[src/rtl/tmds_decoder_if.sv]
// Symbol and decode-result bundle for one TMDS channel decoder.
interface tmds_decoder_if;
   logic [9:0]  sym_in;
   logic        sym_valid;
   logic [7:0]  data;
   logic [1:0]  ctrl;
   logic        de;
   logic        out_valid;
   logic        locked;
   logic        bitslip;
   logic [15:0] err_cnt;

   modport master (
      output sym_in,
      output sym_valid,
      input  data,
      input  ctrl,
      input  de,
      input  out_valid,
      input  locked,
      input  bitslip,
      input  err_cnt
   );

   modport slave (
      input  sym_in,
      input  sym_valid,
      output data,
      output ctrl,
      output de,
      output out_valid,
      output locked,
      output bitslip,
      output err_cnt
   );
endinterface

[src/rtl/tmds_decoder.sv]
// TMDS 10b/8b channel decoder with word-alignment FSM.
// Define TMDS_ERR_CNT_EN to count bitslips and lock losses on err_cnt.
module tmds_decoder #(
   parameter int CTRL_MIN   = 12,
   parameter int SEARCH_WIN = 2048,
   parameter int SLIP_WAIT  = 16,
   parameter int LOSS_WIN   = 4096
) (
   input  logic          clk,
   input  logic          rst,
   tmds_decoder_if.slave bus
);
   localparam int RW = $clog2(CTRL_MIN + 1);
   localparam int WW = $clog2(SEARCH_WIN + 1);
   localparam int LW = $clog2(LOSS_WIN + 1);
   localparam int SW = (SLIP_WAIT > 1) ? $clog2(SLIP_WAIT) : 1;

   localparam logic [RW-1:0] RUN_MAX   = RW'(CTRL_MIN);
   localparam logic [RW-1:0] RUN_LAST  = RW'(CTRL_MIN - 1);
   localparam logic [WW-1:0] WIN_LAST  = WW'(SEARCH_WIN - 1);
   localparam logic [LW-1:0] LOSS_LAST = LW'(LOSS_WIN - 1);
   localparam logic [SW-1:0] SLIP_LAST = SW'(SLIP_WAIT - 1);

   localparam logic [9:0] TOK_00 = 10'b1101010100;
   localparam logic [9:0] TOK_01 = 10'b0010101011;
   localparam logic [9:0] TOK_10 = 10'b0101010100;
   localparam logic [9:0] TOK_11 = 10'b1010101011;

   typedef enum logic [1:0] {
      S_SEARCH,
      S_SLIP,
      S_LOCKED
   } state_e;

   state_e        state_q, state_d;
   logic [9:0]    sym1_q;
   logic          vld1_q;
   logic          ovld_q;
   logic [7:0]    data_q, data_d;
   logic [1:0]    ctrl_q, ctrl_d;
   logic          de_q, de_d;
   logic          locked_q, locked_d;
   logic          bitslip_q, bitslip_d;
   logic [RW-1:0] run_q, run_d;
   logic [WW-1:0] win_q, win_d;
   logic [LW-1:0] loss_q, loss_d;
   logic [SW-1:0] slip_q, slip_d;

   logic          is_tok;
   logic [1:0]    tok;
   logic [7:0]    q;
   logic [7:0]    dec;
   logic          acc;
   logic          done;
   logic [RW-1:0] run_inc;

   always_comb begin
      is_tok = 1'b1;
      tok    = 2'b00;
      unique case (sym1_q)
         TOK_00:  tok = 2'b00;
         TOK_01:  tok = 2'b01;
         TOK_10:  tok = 2'b10;
         TOK_11:  tok = 2'b11;
         default: is_tok = 1'b0;
      endcase
   end

   always_comb begin
      q      = sym1_q[9] ? ~sym1_q[7:0] : sym1_q[7:0];
      dec    = '0;
      dec[0] = q[0];
      for (int i = 1; i < 8; i++) begin
         dec[i] = sym1_q[8] ? (q[i] ^ q[i-1])
                            : ~(q[i] ^ q[i-1]);
      end
   end

   // Symbols reaching stage 2 during SLIP are dropped by the FSM.
   assign acc     = vld1_q && (state_q != S_SLIP);
   assign run_inc = (run_q == RUN_MAX) ? run_q : run_q + 1'b1;
   assign done    = acc && is_tok && (run_q == RUN_LAST);

   always_ff @(posedge clk) begin
      if (rst) begin
         state_q <= S_SEARCH;
      end else begin
         state_q <= state_d;
      end
   end

   always_comb begin
      state_d   = state_q;
      run_d     = run_q;
      win_d     = win_q;
      loss_d    = loss_q;
      slip_d    = slip_q;
      bitslip_d = 1'b0;
      unique case (state_q)
         S_SEARCH: begin
            if (acc) begin
               run_d = is_tok ? run_inc : '0;
               win_d = win_q + 1'b1;
               if (done) begin
                  state_d = S_LOCKED;
                  win_d   = '0;
                  loss_d  = '0;
               end else if (win_q == WIN_LAST) begin
                  state_d   = S_SLIP;
                  bitslip_d = 1'b1;
                  run_d     = '0;
                  win_d     = '0;
                  slip_d    = '0;
               end
            end
         end
         S_SLIP: begin
            run_d  = '0;
            win_d  = '0;
            slip_d = slip_q + 1'b1;
            if (slip_q == SLIP_LAST) begin
               state_d = S_SEARCH;
               slip_d  = '0;
            end
         end
         S_LOCKED: begin
            if (acc) begin
               run_d  = is_tok ? run_inc : '0;
               loss_d = loss_q + 1'b1;
               if (done) begin
                  loss_d = '0;
               end else if (loss_q == LOSS_LAST) begin
                  state_d = S_SEARCH;
                  run_d   = '0;
                  win_d   = '0;
                  loss_d  = '0;
               end
            end
         end
         default: state_d = S_SEARCH;
      endcase
   end

   assign locked_d = (state_d == S_LOCKED);

   // Pixel data is blanked whenever the post-edge lock state is low.
   always_comb begin
      data_d = data_q;
      ctrl_d = ctrl_q;
      de_d   = de_q;
      if (vld1_q) begin
         if (is_tok) begin
            ctrl_d = tok;
            data_d = '0;
            de_d   = 1'b0;
         end else begin
            data_d = locked_d ? dec : '0;
            de_d   = locked_d;
         end
      end
   end

   always_ff @(posedge clk) begin
      if (rst) begin
         sym1_q    <= '0;
         vld1_q    <= 1'b0;
         ovld_q    <= 1'b0;
         data_q    <= '0;
         ctrl_q    <= '0;
         de_q      <= 1'b0;
         locked_q  <= 1'b0;
         bitslip_q <= 1'b0;
         run_q     <= '0;
         win_q     <= '0;
         loss_q    <= '0;
         slip_q    <= '0;
      end else begin
         if (bus.sym_valid) begin
            sym1_q <= bus.sym_in;
         end
         vld1_q    <= bus.sym_valid;
         ovld_q    <= vld1_q;
         data_q    <= data_d;
         ctrl_q    <= ctrl_d;
         de_q      <= de_d;
         locked_q  <= locked_d;
         bitslip_q <= bitslip_d;
         run_q     <= run_d;
         win_q     <= win_d;
         loss_q    <= loss_d;
         slip_q    <= slip_d;
      end
   end

   assign bus.data      = data_q;
   assign bus.ctrl      = ctrl_q;
   assign bus.de        = de_q;
   assign bus.out_valid = ovld_q;
   assign bus.locked    = locked_q;
   assign bus.bitslip   = bitslip_q;

`ifdef TMDS_ERR_CNT_EN
   logic [15:0] err_q, err_d;
   logic        loss_ev;

   assign loss_ev = (state_q == S_LOCKED) && (state_d == S_SEARCH);

   always_comb begin
      err_d = err_q;
      if ((bitslip_d || loss_ev) && (err_q != 16'hFFFF)) begin
         err_d = err_q + 1'b1;
      end
   end

   always_ff @(posedge clk) begin
      if (rst) begin
         err_q <= '0;
      end else begin
         err_q <= err_d;
      end
   end

   assign bus.err_cnt = err_q;
`else
   assign bus.err_cnt = 16'h0000;
`endif

endmodule

[src/flat_wrapper.sv]
// flat-port wrapper written by rule: the top's interface ports become plain ports
module tmds_decoder_flat 
#(
   parameter int CTRL_MIN   = 12,
   parameter int SEARCH_WIN = 2048,
   parameter int SLIP_WAIT  = 16,
   parameter int LOSS_WIN   = 4096
)
  (clk, rst, bus_sym_in, bus_sym_valid, bus_data, bus_ctrl, bus_de, bus_out_valid, bus_locked, bus_bitslip, bus_err_cnt);
  tmds_decoder_if bus_i ();
  input  logic clk;
  input  logic rst;
  input wire logic [$bits(bus_i.sym_in)-1:0] bus_sym_in;
  input wire logic [$bits(bus_i.sym_valid)-1:0] bus_sym_valid;
  output wire logic [$bits(bus_i.data)-1:0] bus_data;
  output wire logic [$bits(bus_i.ctrl)-1:0] bus_ctrl;
  output wire logic [$bits(bus_i.de)-1:0] bus_de;
  output wire logic [$bits(bus_i.out_valid)-1:0] bus_out_valid;
  output wire logic [$bits(bus_i.locked)-1:0] bus_locked;
  output wire logic [$bits(bus_i.bitslip)-1:0] bus_bitslip;
  output wire logic [$bits(bus_i.err_cnt)-1:0] bus_err_cnt;
  assign bus_i.sym_in = bus_sym_in;
  assign bus_i.sym_valid = bus_sym_valid;
  assign bus_data = bus_i.data;
  assign bus_ctrl = bus_i.ctrl;
  assign bus_de = bus_i.de;
  assign bus_out_valid = bus_i.out_valid;
  assign bus_locked = bus_i.locked;
  assign bus_bitslip = bus_i.bitslip;
  assign bus_err_cnt = bus_i.err_cnt;
  tmds_decoder #(.CTRL_MIN(CTRL_MIN), .SEARCH_WIN(SEARCH_WIN), .SLIP_WAIT(SLIP_WAIT), .LOSS_WIN(LOSS_WIN)) u_core (.clk(clk), .rst(rst), .bus(bus_i));
endmodule
[config.mk]
export PLATFORM = asap7
export DESIGN_NAME = tmds_decoder_flat
export DESIGN_NICKNAME = d
export VERILOG_FILES = /design/src/rtl/tmds_decoder_if.sv /design/src/rtl/tmds_decoder.sv /design/src/flat_wrapper.sv
export SDC_FILE = /design/constraint.sdc
export NUM_CORES = 1
export LEC_CHECK = 0
export BUFFER_PORTS_ARGS = -buffer_cell BUFx2_ASAP7_75t_R
export CAP_MARGIN = 20
export CORE_AREA = 1 1 11.3 11.5
export CORNER = TC
export CTS_CLUSTER_DIAMETER = 10
export DETAILED_ROUTE_END_ITERATION = 16
export DIE_AREA = 0 0 12.3 12.5
export REMOVE_ABC_BUFFERS = 1
export SETUP_SLACK_MARGIN = 5.0
export SLEW_MARGIN = 40
export SYNTH_ARGS = -nofsm -noshare
export SYNTH_HDL_FRONTEND = slang
export SYNTH_SLANG_ARGS = --single-unit
[constraint.sdc]
# times in ps, capacitances in fF
create_clock -name clk -period 390 [get_ports clk]
set_input_delay 39 -clock clk [delete_from_list [all_inputs] [get_ports clk]]
set_output_delay 39 -clock clk [all_outputs]
set_load 0.5 [all_outputs]
==> results of run 1 <==
## area by class of cell
cell class              count  share of cell area
clock buffers              14             0.03145
clock inverters             2            0.002859
inverters                  52             0.04460
multi-input cells         230              0.4708
flip-flops and latches     59              0.3373
well taps                  76             0.04345
tie cells                  16             0.01372
repair buffers             37             0.05575
## final timing paths
kind | endpoint | depth (start not counted) | startpoint
worst max-delay path | u_core.win_q[3] | 7 | u_core.loss_q[2]
worst min-delay path | u_core.bus.ctrl[0] | 3 | rst
worst max register to register | u_core.win_q[3] | 7 | u_core.loss_q[2]
worst min register to register | u_core.loss_q[11] | 1 | u_core.loss_q[11]
## synthesized netlist by cell type
library cell | instances | share of area
AND2x2 | 27 | 0.051
AND3x1 | 20 | 0.038
AND3x4 | 1 | 0.0044
AND4x1 | 5 | 0.011
AND4x2 | 1 | 0.0025
AND5x1 | 1 | 0.0025
AO21x1 | 19 | 0.036
AO221x1 | 1 | 0.0032
AO22x1 | 8 | 0.023
AO32x1 | 3 | 0.0076
AOI211x1 | 1 | 0.0038
AOI21x1 | 10 | 0.025
AOI221x1 | 1 | 0.0044
BUFx2 | 31 | 0.049
BUFx3 | 2 | 0.0038
DFFHQNx1 | 59 | 0.37
INVx1 | 52 | 0.049
NAND2x1 | 21 | 0.040
NAND2x2 | 1 | 0.0032
NOR2x1 | 8 | 0.015
OA211x2 | 13 | 0.033
OA21x2 | 13 | 0.029
OAI21x1 | 11 | 0.028
OAI22x1 | 1 | 0.0032
OR2x2 | 12 | 0.023
OR3x1 | 20 | 0.038
OR4x1 | 10 | 0.022
OR5x1 | 3 | 0.0076
TIELOx1 | 1 | 0.00095
XNOR2x1 | 2 | 0.0076
XNOR2x2 | 12 | 0.042
XOR2x2 | 5 | 0.017
## worst max-delay path: cells and delay by family (launching register included)
| kind | cells | cell delay, ps |
|---|---|---|
| flip-flops | 1 | 66 |
| AO/OA/AOI/OAI | 2 | 51 |
| AND/OR/NAND/NOR | 5 | 221 |
## sequential cells by signal, indices dropped and copies added (netlist names)
name	cells
u_core.bus.bitslip	1
u_core.bus.ctrl	2
u_core.bus.data	8
u_core.bus.de	1
u_core.bus.out_valid	1
u_core.loss_q	13
u_core.run_q	4
u_core.slip_q	4
u_core.state_q	2
u_core.sym1_q	10
u_core.vld1_q	1
u_core.win_q	12
## kinds of logic (layout without fill, tap and decap cells)
logic type	count (synthesis)	after routing
AND/OR/NAND/NOR	130	130
buffers and inverters	85	105
AO/OA/AOI/OAI	81	81
flip-flops	59	59
XOR/XNOR	19	19
other	1	16
## where the power goes
group          internal [mW]  switching [mW]  leakage [nW]
combinational         0.0156          0.0144          31.5
clock                 0.0728          0.0673          2.13
sequential             0.180         0.00309          13.0
total                  0.269          0.0848          46.6
## layer usage
metal | GRT usage | wire length (um) | up-vias
M1 | - | - | 1282
M2 | 0.1499 | 341 | 1623
M3 | 0.1146 | 337 | 108
M4 | 0.02435 | 46 | 42
M5 | 0.03110 | 38 | 0
M6 | 0 | 0 | 0
M7 | 0 | 0 | -
## what timing repair did
item / 4_1_cts / 5_1_grt
hold endpoints to repair: 0 / 3
hold buffers: 0 / 1
setup buffers: 0 / 0
## through the flow
| stage | util | total power, mW | hold slack [ps] |
|---|---|---|---|
| 6_report | 0.4845 | 0.3534 | 18.20 |
| 3_5_place_dp | 0.4672 | 0.2211 | 53.92 |
| 4_1_cts | 0.4838 | 0.3557 | 0.02067 |
| 2_1_floorplan | - | 0.2136 | 33.71 |
| 3_3_place_gp | 0.4672 | 0.2210 | 52.97 |
| 5_1_grt | 0.4845 | 0.3644 | 12.62 |
==> results.py, run 1 <==
metrics = {
    "setup_path": {
        "r2r_slack_ps": 37,
        "cpPeakStageDelay_ps": 66,
        "cp_slowest_cell": "DFFHQNx1",
        "required_ps": 438,
        "cp.arrival_ps": 402,
        "critPathKind": "register to register",
        "cp_max_fo": 5,
        "path_cells": "OR5x1 -> OR4x1 -> OR3x1 -> AOI21x1 -> AND3x4 -> AO21x1 -> AND4x2",
        "worst_setup_path_end_kind": "register",
        "worst_setup_path_start_kind": "register",
    },
    "logic_synthesis": {
        "syn_avg_cell_area_um2": 0.1226,
        "synthCells": 375,
        "synth_comb_area_leader": "simple AND/OR/NAND/NOR gates",
        "synth_simple_gate_area_frac": 0.2591,
        "synthDistinctLibCells": 32,
        "synth_warnings": 1,
        "yosysSeqAreaShare": 0.3742,
        "syn_area_um2": 45.97,
        "synth_seq_cells": 59,
        "synth_fa_ha_area_frac": 0,
        "synth-xor-area-share": 0.06692,
        "synth-compound-area-share": 0.1963,
    },
    "place": {
        "port-buffer-count": 26,
        "place_ws_ps": 39.71,
        "place_area_um2": 49.18,
        "dp.cells": 469,
        "routabilityCongestion": 0.5626,
        "place_hpwl_um": 567.6,
    },
    "die": {
        "die-area_um2": 153.8,
        "die_height_um": 12.50,
        "io-pin-count": 43,
        "core-area_um2": 105.3,
        "die_x_um": 12.30,
        "start_util": 0.4367,
        "row_count": 38,
    },
    "status": {
        "status": "finished clean",
    },
    "grt": {
        "grt_max_degree": 28,
        "overflow": 0,
        "grt_pass1_vias": 2912,
        "grt_pass1_wl_um": 1268,
        "grt_usage": 0.06476,
    },
    "cells_and_area": {
        "final_common_cell": "DFFHQNx1",
        "multi_input_area_um2": 24.01,
        "final_cells": 486,
        "nNetsFinal": 418,
        "diodes": 0,
        "fin_area_um2": 51.00,
        "synthToLayoutAreaGrowth_pct": 10.94,
        "final_cell_mix": "59 x DFFHQNx1, 52 x INVx1, 37 x BUFx2, 27 x AND2x2, 21 x NAND2x1",
        "fill_cells": 549,
        "regArea_um2": 17.20,
        "drive_gt1_frac": 0.3366,
    },
    "timing": {
        "slew_violations": 0,
        "fin_crit_ps": 353.4,
        "post-route-worst-setup-slack_ps": 36.64,
        "fmax_ghz": 2.830,
        "rsz0062_at_grt": "no",
        "tightest_slew_ps": 86.92,
        "finalCritPeriodShare": 0.9060,
        "hold_violations": 0,
        "clock_skew_ps": 5.734,
        "tns_ps": 0,
        "slew_headroom": 0.7284,
        "setup_viol": 0,
    },
    "clock_network": {
        "post_cts_resize_count": 0,
        "cts_buffer_depth": 2,
        "clkTransAtPathRegs_ps": 32,
        "cts_buffers": 9,
        "clk_latency_ps": 63,
        "cts_tree": "done",
        "cts.sinks": 59,
        "cts_root_buf": "BUFx2",
        "htreeDepth": 3,
    },
    "worst_hold_path": {
        "hold_class": "primary input to register",
    },
    "power_and_ir_drop": {
        "power.leakage_nw": 46.64,
        "vdd_drop_max_mv": 3.136,
        "power_density_nw_per_um2": 6930,
    },
    "routing": {
        "firstDrtPassIters": 2,
        "postRouteAntennaNets": 0,
        "drcViolationCount": 0,
        "avgViaCountPerCell": 6.286,
        "vias": 3055,
        "detail_route.wl_per_cell_um": 1.572,
        "totalWireLength_um": 764,
        "dr.first_iter.drc_count": 47,
    },
    "run": {
        "cap_violations": 0,
    },
}
(Power assumes the default switching activity.)
==> run 2: changes to the inputs <==
--- a/config.mk
+++ b/config.mk
@@ -7,11 +7,12 @@
 export LEC_CHECK = 0
 export BUFFER_PORTS_ARGS = -buffer_cell BUFx2_ASAP7_75t_R
 export CAP_MARGIN = 20
-export CORE_AREA = 1 1 11.3 11.5
+export CORE_AREA = 1 1 10.1 10.3
 export CORNER = TC
 export CTS_CLUSTER_DIAMETER = 10
 export DETAILED_ROUTE_END_ITERATION = 16
-export DIE_AREA = 0 0 12.3 12.5
+export DIE_AREA = 0 0 11.1 11.3
+export PLACE_DENSITY = 0.79
 export REMOVE_ABC_BUFFERS = 1
 export SETUP_SLACK_MARGIN = 5.0
 export SLEW_MARGIN = 40
==> constraint.sdc (replaced) <==
# times in ps, capacitances in fF
create_clock -name clk -period 390 [get_ports clk]
set_input_delay 58.5 -clock clk [delete_from_list [all_inputs] [get_ports clk]]
set_output_delay 58.5 -clock clk [all_outputs]
set_load 0.5 [all_outputs]
==> run 2 against run 1 <==
Compared with the run above: total power rose by 4.2%; sequential cell count did not move; clock-buffer cell count rose by 1; sequential power barely moved; clock skew rose by 0.78 ps; combinational power barely moved; critical endpoint unchanged.
==> results.py, run 2 (synthesized netlist as in run 1, its figures left out) <==
metrics = {
    "cells_and_area": {
        "diodes": 0,
        "final_cells": 478,
        "nNetsFinal": 418,
        "fin_area_um2": 51.06,
        "reg_top3": "u_core.loss_q (13), u_core.win_q (12), u_core.sym1_q (10)",
        "final_cell_mix": "59 x DFFHQNx1, 52 x INVx1, 36 x BUFx2, 27 x AND2x2, 21 x NAND2x1",
        "final_common_cell": "DFFHQNx1",
        "regArea_um2": 17.20,
        "multi_input_area_um2": 24.01,
        "largest_register": "u_core.loss_q",
        "largest_register_ff_count": 13,
        "fill_cells": 461,
        "drive_gt1_frac": 0.3366,
        "synthToLayoutAreaGrowth_pct": 11.07,
    },
    "timing": {
        "setup_viol": 0,
        "finalCritPeriodShare": 0.9412,
        "slew_violations": 0,
        "hold_violations": 0,
        "clock_skew_ps": 6.516,
        "fmax_ghz": 2.724,
        "tns_ps": 0,
        "rsz0062_at_grt": "no",
        "tightest_slew_ps": 84.35,
        "slew_headroom": 0.7364,
        "fin_crit_ps": 367.1,
    },
    "setup_path": {
        "worst_setup_path_start_kind": "register",
        "required_ps": 438,
        "r2r_cells": 7,
        "r2r_end": "u_core.win_q[3]",
        "crit_cells": 7,
        "path_cells": "OR5x1 -> OR4x1 -> OR3x1 -> AOI21x1 -> AND3x4 -> AO21x1 -> AND4x2",
        "critPathKind": "register to register",
        "worst_setup_path_end_kind": "register",
        "worst-path-buf-inv": 0,
        "cp.arrival_ps": 415,
        "cpPeakStageDelay_ps": 66,
        "timing.rr.start": "u_core.loss_q[2]",
        "cp_top_family": "simple AND/OR/NAND/NOR gates",
        "cp_slowest_cell": "DFFHQNx1",
        "cp_max_fo": 5,
        "r2r_slack_ps": 23,
    },
    "die": {
        "die_x_um": 11.10,
        "core-area_um2": 83.28,
        "start_util": 0.5520,
        "io-pin-count": 43,
        "row_count": 34,
        "die-area_um2": 125.4,
        "die_height_um": 11.30,
    },
    "worst_hold_path": {
        "hold_class": "primary input to register",
        "min_to": "u_core.bus.ctrl[0]",
        "hold_depth": 2,
        "min_from": "rst",
    },
    "clock_network": {
        "postCtsSetupRepairBufs": 0,
        "cts_buffer_depth": 2,
        "cts_buffers": 9,
        "cts_tree": "done",
        "cts.hold.buffers_added": 0,
        "cts_root_buf": "BUFx2",
        "htreeDepth": 3,
        "clkTransAtPathRegs_ps": 32,
        "cts.sinks": 59,
        "post_cts_resize_count": 0,
        "clk_latency_ps": 63,
    },
    "grt": {
        "grt_pass1_vias": 2987,
        "grt_max_degree": 30,
        "overflow": 0,
        "grt_usage": 0.07825,
        "grt_pass1_wl_um": 1281,
    },
    "status": {
        "status": "finished clean",
    },
    "routing": {
        "avgViaCountPerCell": 6.582,
        "totalWireLength_um": 742,
        "vias": 3146,
        "dr.first_iter.drc_count": 83,
        "drcViolationCount": 0,
        "detail_route.wl_per_cell_um": 1.552,
        "postRouteAntennaNets": 0,
        "firstDrtPassIters": 3,
    },
    "place": {
        "routabilityCongestion": 0.5439,
        "dp.cells": 462,
        "place_area_um2": 49.09,
        "port-buffer-count": 26,
        "place_hpwl_um": 553.9,
    },
    "run": {
        "cap_violations": 0,
    },
    "power_and_ir_drop": {
        "power_density_nw_per_um2": 7212,
        "vdd_drop_max_mv": 1.890,
        "power.leakage_nw": 47.28,
    },
}
-- run 2: cell count changes in the layout (fill, tap and decap cells not counted), sizes merged --
cell,change
INV,-1
BUF,+1
-- run 2: worst max-delay path by stage --
stage	slack, ps	from	endpoint
after global placement	31	u_core.loss_q[2]	u_core.win_q[3]
final	23	u_core.loss_q[2]	u_core.win_q[3]
after CTS	24	u_core.loss_q[2]	u_core.win_q[3]
after detailed placement	26	u_core.loss_q[2]	u_core.win_q[3]
after floorplan	21	u_core.sym1_q[8]	u_core.loss_q[11]
after global routing	13	u_core.loss_q[2]	u_core.win_q[3]
-- run 2: per-stage QoR --
stage,hold WS [ps],power (mW),utilization,setup WS (ps)
3_3_place_gp,52.72,0.2208,0.5895,31.46
5_1_grt,15.97,0.3775,0.6131,12.90
3_5_place_dp,52.87,0.2212,0.5895,26.08
4_1_cts,19.52,0.3694,0.6131,24.21
6_report,20.77,0.3682,0.6131,22.92
2_1_floorplan,51.04,0.2136,-,20.73
-- run 2: worst reg2reg max path, stage by stage (launching register included) --
cell and delay [ps]:
DFFHQNx1 66, OR5x1 65, OR4x1 55, OR3x1 47
AOI21x1 33, AND3x4 35, AO21x1 19, AND4x2 34
-- run 2: routing by layer --
layer  global-route usage  wire length [um]  vias up
M7                      0                 0        -
M6                      0                 0        0
M5                0.03003                33        0
M4                0.02777                53       46
M3                 0.1507               356      157
M2                 0.1746               298     1661
M1                      -                 -     1282
-- run 2: cell type report --
class	instances	area share
multi-input cells	230	0.4703
well taps	68	0.03883
flip-flops and latches	59	0.3370
repair buffers	37	0.05711
tie cells	16	0.01371
clock buffers	15	0.03712
inverters	52	0.04455
clock inverters	1	0.001428
-- run 2: where the power goes --
group	internal (mW)	switching (mW)	leakage [nW]	total (mW)
Sequential	0.180	0.00303	13.0	0.183
Combinational	0.0156	0.0145	31.7	0.0302
Clock	0.0885	0.0663	2.53	0.155
Total	0.284	0.0839	47.3	0.368
==> run 3: changes to the inputs <==
--- a/config.mk
+++ b/config.mk
@@ -9,6 +9,7 @@
 export CAP_MARGIN = 20
 export CORE_AREA = 1 1 10.1 10.3
 export CORNER = TC
+export CTS_BUF_LIST = BUFx4_ASAP7_75t_R BUFx8_ASAP7_75t_R BUFx16f_ASAP7_75t_R
 export CTS_CLUSTER_DIAMETER = 10
 export DETAILED_ROUTE_END_ITERATION = 16
 export DIE_AREA = 0 0 11.1 11.3
==> run 3 against run 2 <==
Compared with the run above: sequential power barely moved; non-clock buffer count did not move; sequential cell count did not move; die area did not move; highest routed layer unchanged.
==> results.py, run 3 (synthesized netlist as in run 1, its figures left out) <==
metrics = {
    "status": {
        "status": "finished clean",
    },
    "timing": {
        "finalCritPeriodShare": 0.9336,
        "tightest_slew_ps": 84.71,
        "setup_viol": 0,
        "post-route-worst-setup-slack_ps": 25.89,
        "fin_crit_ps": 364.1,
        "fmax_ghz": 2.746,
        "tns_ps": 0,
        "hold_violations": 0,
        "slew_violations": 0,
        "rsz0062_at_grt": "no",
        "hold_ws_ps": 23.65,
        "slew_headroom": 0.7353,
        "clock_skew_ps": 4.578,
    },
    "clock_network": {
        "cts.hold.buffers_added": 0,
        "clkTransAtPathRegs_ps": 20,
        "clk_latency_ps": 61,
        "postCtsSetupRepairBufs": 0,
        "cts_buffer_depth": 2,
        "htreeDepth": 3,
        "cts_root_buf": "BUFx4",
        "cts_tree": "done",
        "post_cts_resize_count": 0,
        "cts.sinks": 59,
        "cts_buffers": 9,
    },
    "power_and_ir_drop": {
        "power.leakage_nw": 46.92,
        "vdd_drop_max_mv": 2.168,
        "power_density_nw_per_um2": 6973,
    },
    "run": {
        "cap_violations": 0,
    },
    "cells_and_area": {
        "drive_gt1_frac": 0.3366,
        "final_common_cell": "DFFHQNx1",
        "largest_register": "u_core.loss_q",
        "fin_area_um2": 50.86,
        "nNetsFinal": 418,
        "final_util": 0.6106,
        "diodes": 0,
        "reg_top3": "u_core.loss_q (13), u_core.win_q (12), u_core.sym1_q (10)",
        "largest_register_ff_count": 13,
        "final_cell_mix": "59 x DFFHQNx1, 52 x INVx1, 27 x AND2x2, 26 x BUFx2, 21 x NAND2x1",
        "synthToLayoutAreaGrowth_pct": 10.62,
    },
    "setup_path": {
        "required_ps": 438,
        "cp_slowest_cell": "OR5x1",
        "worst_setup_path_end_kind": "register",
        "worst_setup_path_start_kind": "register",
        "cp.arrival_ps": 412,
        "cp_top_family": "simple AND/OR/NAND/NOR gates",
        "cp_max_fo": 5,
        "path_cells": "OR5x1 -> OR4x1 -> OR3x1 -> AOI21x1 -> AND3x4 -> AO21x1 -> AND4x2",
        "cpPeakStageDelay_ps": 64,
        "worst-path-buf-inv": 0,
        "critPathKind": "register to register",
    },
    "routing": {
        "detail_route.wl_per_cell_um": 1.554,
        "drcViolationCount": 0,
        "postRouteAntennaNets": 0,
        "wl_m2_um": 301,
        "routed-wl-m3_um": 357,
        "vias": 3120,
        "avgViaCountPerCell": 6.527,
        "firstDrtPassIters": 3,
        "totalWireLength_um": 743,
        "dr.first_iter.drc_count": 60,
        "wl_m4_um": 51,
    },
    "grt": {
        "overflow": 0,
        "grt_pass1_vias": 2990,
        "top_usage_layer": "M2",
        "grt_use_m2": 0.1725,
        "grt_max_degree": 30,
        "use_m4": 0.02680,
        "grt_usage": 0.07785,
        "grt_pass1_wl_um": 1276,
        "grt_use_m3": 0.1515,
    },
    "place": {
        "place_hpwl_um": 553.9,
        "place_area_um2": 49.09,
        "place_ws_ps": 26.08,
        "port-buffer-count": 26,
        "routabilityCongestion": 0.5439,
    },
    "die": {
        "start_util": 0.5520,
        "row_count": 34,
        "io-pin-count": 43,
        "core-area_um2": 83.28,
        "die-area_um2": 125.4,
        "die_height_um": 11.30,
        "die_x_um": 11.10,
    },
    "worst_hold_path": {
        "hold_class": "primary input to register",
    },
}
run 3: report_power, final:
part / internal, mW / switching [mW]
sequential: 0.181 / 0.00303
combinational: 0.0156 / 0.0145
clock: 0.0744 / 0.0661
total: 0.271 / 0.0836
run 3: per-layer routing:
layer,share of wire,up-vias
M7,0,-
M3,0.48,138
M2,0.41,1659
M4,0.069,42
M1,-,1281
M6,0,0
M5,0.043,0
run 3: stage by stage:
step | power (mW) | cells
after floorplan | 0.2136 | 357
after global placement | 0.2208 | 462
after detailed placement | 0.2212 | 462
after CTS | 0.3557 | 478
after global routing | 0.3637 | 478
final | 0.3546 | 478
run 3: final timing paths:
kind / start / slack (ps) / cells past startpoint / to
setup reg to reg: u_core.loss_q[2] / 26 / 7 / u_core.win_q[3]
hold reg to reg: u_core.loss_q[11] / 53 / 1 / u_core.loss_q[11]
setup / recovery: u_core.loss_q[2] / 26 / 7 / u_core.win_q[3]
hold / removal: rst / 24 / 2 / u_core.slip_q[1]
run 3: layout make-up:
| class | instances | area (um^2) |
|---|---|---|
| Tie cell | 16 | 0.6998 |
| Fill cell | 465 | 32.43 |
| Tap cell | 68 | 1.983 |
| Sequential cell | 59 | 17.20 |
| Timing Repair Buffer | 37 | 2.916 |
| Clock buffer | 12 | 1.516 |
| Inverter | 52 | 2.274 |
| Clock inverter | 4 | 0.2479 |
| Multi-Input combinational cell | 230 | 24.01 |
